### src/rtl/rcs_jet_driver.sv
// rcs_jet_driver: per-jet solenoid drive with minimum on/off times, global inhibit and firing counters
module rcs_jet_driver #(
  parameter int MIN_ON  = 16,
  parameter int MIN_OFF = 8,
  parameter int TW      = 8
) (
  input  logic        CLOCK,
  input  logic        rst,
  input  logic [15:0] JET_CMD,
  input  logic        JET_INH,
  input  logic        CNT_CLR,
  input  logic [3:0]  FIRE_SEL,
  output logic [15:0] JET_OUT,
  output logic [7:0]  FIRE_CNT
);
  typedef enum logic [1:0] {OFF, ON, HOLD} state_e;
  logic [15:0][7:0] cnt_all;
  genvar i;
  for (i = 0; i < 16; i++) begin : g_jet
    state_e        st_q, st_d;
    logic [TW-1:0] tm_q, tm_d;
    logic [7:0]    cnt_q, cnt_d;
    logic          fire, stop;
    always_comb begin
      fire  = st_q == OFF && JET_CMD[i] && !JET_INH;
      // inhibit cuts a firing short; otherwise turn-off waits for the on-timer to expire
      stop  = st_q == ON && (JET_INH || (tm_q == '0 && !JET_CMD[i]));
      st_d  = fire ? ON : stop ? HOLD : (st_q == HOLD && tm_q == '0) ? OFF : st_q;
      tm_d  = fire ? TW'(MIN_ON - 1) : stop ? TW'(MIN_OFF - 1) : tm_q != '0 ? tm_q - TW'(1) : tm_q;
      cnt_d = CNT_CLR ? 8'd0 : (fire && cnt_q != 8'hFF) ? cnt_q + 8'd1 : cnt_q;
    end
    always_ff @(posedge CLOCK) begin
      if (rst) begin
        st_q  <= OFF;
        tm_q  <= '0;
        cnt_q <= 8'd0;
      end else begin
        st_q  <= st_d;
        tm_q  <= tm_d;
        cnt_q <= cnt_d;
      end
    end
    assign JET_OUT[i] = st_q == ON;
    assign cnt_all[i] = cnt_q;
  end
  assign FIRE_CNT = cnt_all[FIRE_SEL];
endmodule

### config.mk
export PLATFORM = ihp-sg13g2
export DESIGN_NAME = rcs_jet_driver
export DESIGN_NICKNAME = d
export VERILOG_FILES = /design/src/rtl/rcs_jet_driver.sv
export SDC_FILE = /design/constraint.sdc
export NUM_CORES = 1
export LEC_CHECK = 0
export BUFFER_PORTS_ARGS = -buffer_cell sg13g2_buf_2
export CORE_MARGIN = 20
export CORE_UTILIZATION = 36
export CTS_CLUSTER_SIZE = 6
export DETAILED_ROUTE_END_ITERATION = 7
export GPL_ROUTABILITY_DRIVEN = 0
export MAX_ROUTING_LAYER = Metal4
export PLACE_DENSITY = 0.56
export SKIP_LAST_GASP = 1
export SLEW_MARGIN = 20
export SYNTH_ARGS = -nofsm -noshare
export SYNTH_HDL_FRONTEND = slang
export SYNTH_SLANG_ARGS = --single-unit
### constraint.sdc
create_clock -name CLOCK -period 2.15 [get_ports CLOCK]
set_clock_uncertainty 0.15 [all_clocks]
set_input_delay 0.215 -clock CLOCK [delete_from_list [all_inputs] [get_ports CLOCK]]
set_output_delay 0.215 -clock CLOCK [all_outputs]
set_load 0.02 [all_outputs]
# Word-level counts from Yosys, hierarchy flattened
# Index checks and enable logic that the tools add are counted.
# Widths: inputs -> output; s select.
# op_classes
muxes	98
n_eq_ne	48
n_reduce_logical	258
add_sub_neg	32
order_cmp	1
# ops
op	count
$mux 4	48
$add 8x1->8 const B	16
$logic_not 8->1	16
$ne 8x8->1 const B	16
$reduce_bool 8->1	16
$sub 8x1->8 const B	16
$logic_and 1x1->1	96
$reduce_bool 3->1	32
$mux 2	32
$reduce_or 3->1	16
$reduce_or 2->1	17
$bmux 8 s4	1
$eq 2x1->1 const B	16
$eq 2x2->1 const B	16
$logic_not 2->1	16
$reduce_bool 2->1	16
$logic_not 1->1	17
$logic_or 1x1->1	16
$mux 1	16
$mux 8	1
$lt 4x5->1 const B	1
# totals
inputBits	24
out_inout_bits	24
regBits	288

# Depth between registers and ports, before layout
# Gate-level depths: netlist of the first run.
# depth
word_depth	6
depth_mapped	8
ltp_nobuf	4

# Worst setup path before layout of the first run
# OpenSTA, ideal clock, no wires.
# synth_path
path_type	input-to-output
start	in FIRE_SEL[0]
end	out FIRE_CNT[2]
stages	5
path_slack_ns	0.713
t_required_ns	1.785
arrival_time_ns	1.072
path_cell_list	buf_1 -> buf_2 -> mux4_1 -> a22oi_1 -> nand2_1
# synth_via
elab_chain_cells	2
# synth_lines
element	line_no	rtl
from (decl)	12	input logic [3:0] FIRE_SEL,
$bmux 8 s4	46	assign FIRE_CNT = cnt_all[FIRE_SEL];
$mux 8 (not written as such)	46	
to (decl)	14	output logic [7:0] FIRE_CNT
# No other way between the ends. The select of a mux whose other input is x is not followed.

# Final worst setup path of the first run
# layout_path
start	in FIRE_SEL[0]
end	out FIRE_CNT[7]
# Same word-level chain as after synthesis.

==> summary.md, run 1 <==
| Metric | Value |
|---|---|
| Final min period | ~1700 ps |
| Setup Slack @ Placement | between 400 and 500 ps |
| Growth of design area from synthesis to finish | 8.74% |
| Post-route insts no fill | between 2,000 and 2,500 |
| Final nets | 2,252 |
| Most frequent cell after synthesis | dfrbpq_1 |
| Most used DFF post-synth | dfrbpq_1 |
| Synth area leaders | dfrbpq_1 44%, a21oi_1 6.5%, buf_1 5.8% |
| Setup bufs post-CTS | 0 |
| Largest net degree at the start of global routing | 9 |
| Layout cell share with drive strength beyond 1 | 0.0714 |
| Vias | between 10,000 and 15,000 |
| Status | completed |
| DRT Wirelength | around 56 mm |
| Critical path data arrival time | between 1000 and 1500 ps |
| Core Region | 88,200 µm² |
| Drt initial violations | approximately 640 |
| IO Port Bufs | 47 |
| Max-cap check violation count | 0 |
| Final-report hold violation count | 0 |
| Cell accounting for the most synthesized area | dfrbpq_1 |
| Crit-path cells | buf_2 -> buf_8 -> buf_1 -> mux4_1 -> a22oi_1 -> nand2_1 -> buf_2 |
| Fill cells | about 5,400 |
| Post-synthesis sequential area ratio | 0.437 |
| Clock Sinks | ~290 |
| Storage element area | 14,100 µm² |
| Multi-input gate area | 14,700 µm² |
| Dpl cell area | between 30,000 and 40,000 µm² |
| Worst vdd ir | around 9.4 mV |
| Die H | approximately 340 µm |
| Global-route wire length before repair | about 89 mm |
| TritonCTS clock tree | built |
| Startpoint Class | input port |
| Leak pwr | around 3500 nW |
| Top-area cell type share of the netlist area | 0.437 |
| Max Slew Vio Count | 0 |
| Flops & latches, synth | approximately 290 |
| Antenna viol nets, final | 0 |
| Critical path endpoint category | output pin |
| Rel. slew slack | 0.796 |
| RSZ-0062 raised after global routing | no |
| Die area | 115,000 µm² |
| Cells after DPL | ~2,200 |
| GRT Util Overall | 0.0864 |
| Post_cts resized | 0 |
| Worst-path clk slew | 20 ps |
| Starting Density | 0.366 |
| Max stage delay cell, worst path | mux4_1 |
| Clk Latency, worst-skew pair | around 280 ps |
| Final period util | 0.779 |
| Power Total | between 15 and 20 mW |
| Routed vias/inst | roughly 6.2 |
| Initial antenna violation count | 0 |
| Family with the most delay on the worst path | buffers and inverters |
| ANT cells | 0 |
| Post-Route Setup TNS | 0 ps |
| # Taps | 0 |
| Crit-path max cell delay | 290 ps |
| First-pass DRT Iterations | 5 |
| F_max | 0.597 GHz |
| Io pins | 48 |
| CP bufs+invs | 4 |
| Congestion Overflow GR | 0 |
| Number of global-route vias before repair | between 10,000 and 15,000 |
| Pins over their fanout limit | 0 |
| Synth cell types | 38 |
| Synth top cells by count | 288 x dfrbpq_1, 260 x buf_1, 233 x a21oi_1, 144 x nor2_1, 133 x o21ai_1 |
| DP HPWL | approximately 43 mm |
| Num CTS Buffers | 57 |
| Avg Cell Area, Syn | approximately 15 µm² |
| DRC viols | 0 |
| Die W | around 340 µm |
| Worst setup margin | between 400 and 500 ps |
| Final Cell Area | between 30,000 and 40,000 µm² |
| Row cnt | 78 |
| Worst path most repeated cell | buf_2 |
| Yosys warning total | 1 |
| Critical Path RT | approximately 1800 ps |
| # setup viols final | 0 |
| Hold Crit Class | in2reg |
| Root Driver | buf_16 |
| Crit Path Class | in2out |
| Power per cell area | approximately 430 nW/µm² |
| Slew @ Worst Pin | ~510 ps |
| Post-Syn Area | around 32,000 µm² |
| Htree depth | 3 |
| Mapped Cells | 2,123 |
| Per-cell routed wire length | approximately 25 µm |
| Max FO, Critical Path | 8 |
| Deepest clock path buffer count | 3 |
==> what timing repair did <==
| item | in CTS | in global routing |
|---|---|---|
| hold endpoints to repair | 7 | 0 |
| hold buffers | 7 | 0 |
| setup endpoints to repair | 0 | 0 |
==> worst min-delay path, delay by kind of cell <==
kind	cells	cell delay, ps
and+or+nand+nor	1	70
buffers and inverters	1	80
AOI/OAI and AO/OA	1	70
==> cell families after synthesis <==
group,after synthesis,synth area share
xor+xnor,9,0.00405
flops,288,0.437
other cells,1,0.000225
simple gates,864,0.264
buf+inv,460,0.108
compound gates,438,0.131
mux,63,0.0552
==> layer usage <==
| layer | wire length [µm] | up-vias | global-route usage |
|---|---|---|---|
| Metal3 | 25300 | 196 | 0.104 |
| Metal2 | 29100 | 6217 | 0.148 |
| Metal1 | - | 7442 | - |
| Metal5 | 0 | - | - |
| Metal4 | 1520 | 0 | 0.00190 |
==> state kept, by name (all words and copies together), names as in the netlist <==
register,cells
g_jet.st_q,32
g_jet.cnt_q,128
g_jet.tm_q,128
==> metrics by stage <==
stage / hold slack (ps) / util
final: 47.6 / 0.398
after detailed placement: 155 / 0.368
after CTS: 3.01 / 0.398
after global placement: 153 / 0.368
after global routing: 12.2 / 0.398
after floorplan: 128 / -
==> power by group <==
part	switching, mW	total [mW]	internal, mW
logic	0.851	1.53	0.682
registers	0.237	7.89	7.65
clock network	1.77	5.61	3.85
total	2.85	15.0	12.2
==> final timing paths <==
| path | cells after the start | start | to | slack (ps) |
|---|---|---|---|---|
| worst max register to register | 4 | g_jet[10].cnt_q[1] | g_jet[10].cnt_q[3] | 600 |
| worst max-delay path | 7 | FIRE_SEL[0] | FIRE_CNT[7] | 470 |
| worst min register to register | 2 | g_jet[13].tm_q[7] | g_jet[13].tm_q[7] | 160 |
| worst min-delay path | 3 | JET_CMD[4] | g_jet[4].st_q[1] | 50 |
==> final cells by class <==
class | instances | area share
repair buffers | 133 | 0.0337
inverters | 86 | 0.0133
multi-input cells | 1374 | 0.418
flip-flops and latches | 288 | 0.402
tie cells | 288 | 0.0595
clock buffers | 57 | 0.0736
==> cell usage in the layout (no fill, tap or decap) <==
master	Yosys	routed
xnor2_1	7	7
or4_2	1	1
buf_8	4	3
nor2_1	144	144
nand3b_1	5	5
and2_1	50	50
a21oi_2	3	3
dlygate4sd3_1	0	7
nor4_1	41	41
buf_4	9	1
and3_1	25	25
a22oi_1	29	29
tiehi	1	288
inv_1	86	86
dfrbpq_1	288	288
or4_1	31	31
nand2b_1	43	43
a21o_1	14	14
nand2_1	102	102
nor3_1	92	92
nor4_2	29	29
or2_2	1	1
nand3_1	59	59
buf_1	260	68
a21oi_1	233	233
o21ai_1	133	133
xor2_1	2	2
mux4_1	32	32
nor3_2	7	7
nor2b_1	86	86
nand4_1	49	49
nor2_2	1	1
mux2_1	31	31
or2_1	39	39
buf_2	101	54
and4_1	26	26
or3_1	31	31
a221oi_1	26	26
buf_16	0	57
nor2b_2	2	2
(Power assumes the default switching activity.)
==> run 2: changes to the inputs <==
- PLACE_DENSITY: 0.56 -> 0.58
- clock period: 2.15 -> 1.4 ns (I/O delays scaled with it)
==> summary.md, run 2 (synthesized netlist as in run 1, its figures left out) <==
| Metric | Value |
|---|---|
| Status | completed |
| Routed Metal4 length | 1.18 mm (-23%) |
| Power Total | 23.2 mW (+54%) |
| Startpoint Class | flip-flop |
| Initial antenna violation count | 0 (unchanged) |
| Worst R2R End | g_jet[7].cnt_q[6] |
| F_max | about 0.7 GHz |
| Growth of design area from synthesis to finish | 13.2% |
| Commonest non-fill, non-tap cell in the layout | tiehi |
| # Taps | 0 (unchanged) |
| Leak pwr | 3430 nW (-1.5%) |
| Per-cell routed wire length | 24.4 µm (-3.0%) |
| Critical path endpoint category | output pin |
| Final period util | 0.993 |
| Worst-path clk slew | 20 ps (about the same) |
| Pins over their fanout limit | 0 (unchanged) |
| Io pins | 48 (unchanged) |
| Core Util, Final | 0.414 (+0.0163) |
| Routed vias/inst | 6.11 (-1.8%) |
| GRT Util Overall | 0.0871 (+0.000740) |
| Die W | 339 µm (unchanged) |
| Number of global-route vias before repair | 14,177 (+1.9%) |
| WL Metal2 | 30.1 mm (+3.3%) |
| Clk Latency, worst-skew pair | 280 ps (about the same) |
| Worst vdd ir | 19.1 mV (+100%) |
| Dpl cell area | 33,100 µm² (+2.2%) |
| Rel. slew slack | 0.869 (+0.0726) |
| Critical path data arrival time | 1100 ps (-210 ps) |
| Hold Crit Class | in2reg |
| Clock Sinks | 288 (unchanged) |
| Slew @ Worst Pin | 329 ps (-182 ps) |
| Final min period | ~1400 ps |
| # setup viols final | 0 (unchanged) |
| Metal3 WL | 25.4 mm (+0.66%) |
| Root Driver | buf_16 |
| DRT Wirelength | 56.7 mm (+1.4%) |
| Congestion Overflow GR | 0 (unchanged) |
| Vias | 14,230 (+2.7%) |
| Deepest clock path buffer count | 3 (unchanged) |
| DP HPWL | 43.6 mm (+0.84%) |
| Htree depth | 3 (unchanged) |
| Starting Density | 0.366 (unchanged) |
| Largest net degree at the start of global routing | 9 (unchanged) |
| ANT cells | 0 (unchanged) |
| Hold path start | JET_CMD[7] |
| Max Slew Vio Count | 0 (unchanged) |
| Die area | 115,000 µm² (unchanged) |
| Cells after DPL | 2,216 (+2.5%) |
| Antenna viol nets, final | 0 (unchanged) |
| Hold path cells | 4 (+1) |
| Most frequent cells in the layout | 288 x tiehi, 233 x a21oi_1, 218 x dfrbpq_1, 144 x nor2_1, 133 x o21ai_1 |
| Reg2reg setup slack | 40 ps (-560 ps) |
| Power per cell area | 635 nW/µm² (+48%) |
| Row cnt | 78 (unchanged) |
| Multi-input gate area | 14,700 µm² (+0.35%) |
| IO Port Bufs | 47 (unchanged) |
| R2r startpoint | g_jet[7].cnt_q[2] |
| Critical Path RT | 1110 ps (-670 ps) |
| Fill cells | 5,345 (-1.9%) |
| Die H | 339 µm (unchanged) |
| R2r worst-path depth | 5 (+1) |
| Post-route insts no fill | 2,328 (+4.6%) |
| Hold endpoint | g_jet[7].st_q[1] |
| Max FO, Critical Path | 3 (-5) |
| Final Cell Area | 36,500 µm² (+4.1%) |
| Storage element area | 14,200 µm² (+0.90%) |
| First-pass DRT Iterations | 4 (-1) |
| Drt initial violations | 767 (+21%) |
| Core Region | 88,200 µm² (unchanged) |
| TritonCTS clock tree | built |
| RSZ-0062 raised after global routing | yes |
| Final nets | 2,354 (+4.5%) |
| Final-report hold violation count | 0 (unchanged) |
| Biggest regs | g_jet.cnt_q (128), g_jet.tm_q (128), g_jet.st_q (32) |
| Num CTS Buffers | 57 (unchanged) |
| Global-route wire length before repair | 89.7 mm (+1.0%) |
| Max-cap check violation count | 0 (unchanged) |
| DRC viols | 0 (unchanged) |
| Layout cell share with drive strength beyond 1 | 0.119 (+0.0480) |
| Crit Path Class | reg2out |
[run 2: changes by cell type in the layout (fill, tap and decap cells not counted)]
| cell | delta |
|---|---|
| buf_16 | +1 |
| buf_2 | +11 |
| dfrbpq_1 | -70 |
| nand2_1 | -9 |
| dfrbpq_2 | +70 |
| nor3_2 | +1 |
| dlygate4sd3_1 | +8 |
| nand2_2 | +9 |
| buf_8 | +22 |
| nor4_1 | -1 |
| buf_4 | +4 |
| nor3_1 | -1 |
| buf_1 | +56 |
| nor4_2 | +1 |
[run 2: what timing repair did]
item	in CTS	in global routing
gates resized for setup	73	20
endpoints found under the hold margin	19	0
gates cloned	0	0
hold buffers	15	0
setup buffers	34	6
pin swaps	16	7
endpoints found under the setup margin	8	17
[run 2: where the power goes]
group	switching (mW)	internal, mW
clock network	2.70	5.91
registers	0.355	11.8
logic	1.34	1.13
[run 2: cell type report]
type / count / area share
multi-input combinational: 1374 / 0.403
timing repair buffer: 235 / 0.0668
tie: 288 / 0.0572
clock buffer: 57 / 0.0708
inverter: 86 / 0.0128
sequential: 288 / 0.390
[run 2: how the worst max path moves through the flow]
stage                     slack, ps          end  cells past startpoint               start
after floorplan                 110  FIRE_CNT[2]                      5         FIRE_SEL[0]
after global placement          -50  FIRE_CNT[2]                      8         FIRE_SEL[0]
after detailed placement        -60  FIRE_CNT[3]                      8         FIRE_SEL[0]
after CTS                       -40  FIRE_CNT[4]                      4  g_jet[10].cnt_q[4]
after global routing            -70  FIRE_CNT[0]                      4  g_jet[15].cnt_q[0]
final                            10  FIRE_CNT[4]                      4  g_jet[14].cnt_q[4]
[run 2: metal layers]
layer   GRT usage  part of all wire  up-vias
Metal5          -                 0        -
Metal4          0             0.021        0
Metal3      0.104              0.45      214
Metal2      0.153              0.53     6364
Metal1          -                 -     7652
[run 2: critical path: stages (launching register included)]
cell and delay (ps):
dfrbpq_2 190, mux4_1 230, a22oi_1 160, nand2_2 130, buf_8 110
[run 2: per-stage QoR]
step / setup slack, ps / setup TNS, ps / hold WS [ps]
finish: 9.65 / 0 / 45.9
global route: -73.8 / -473 / 41.2
CTS: -38.2 / -192 / 11.8
detailed placement: -63.0 / -345 / 154
global placement: -52.9 / -239 / 152
floorplan: 113 / 0 / 128
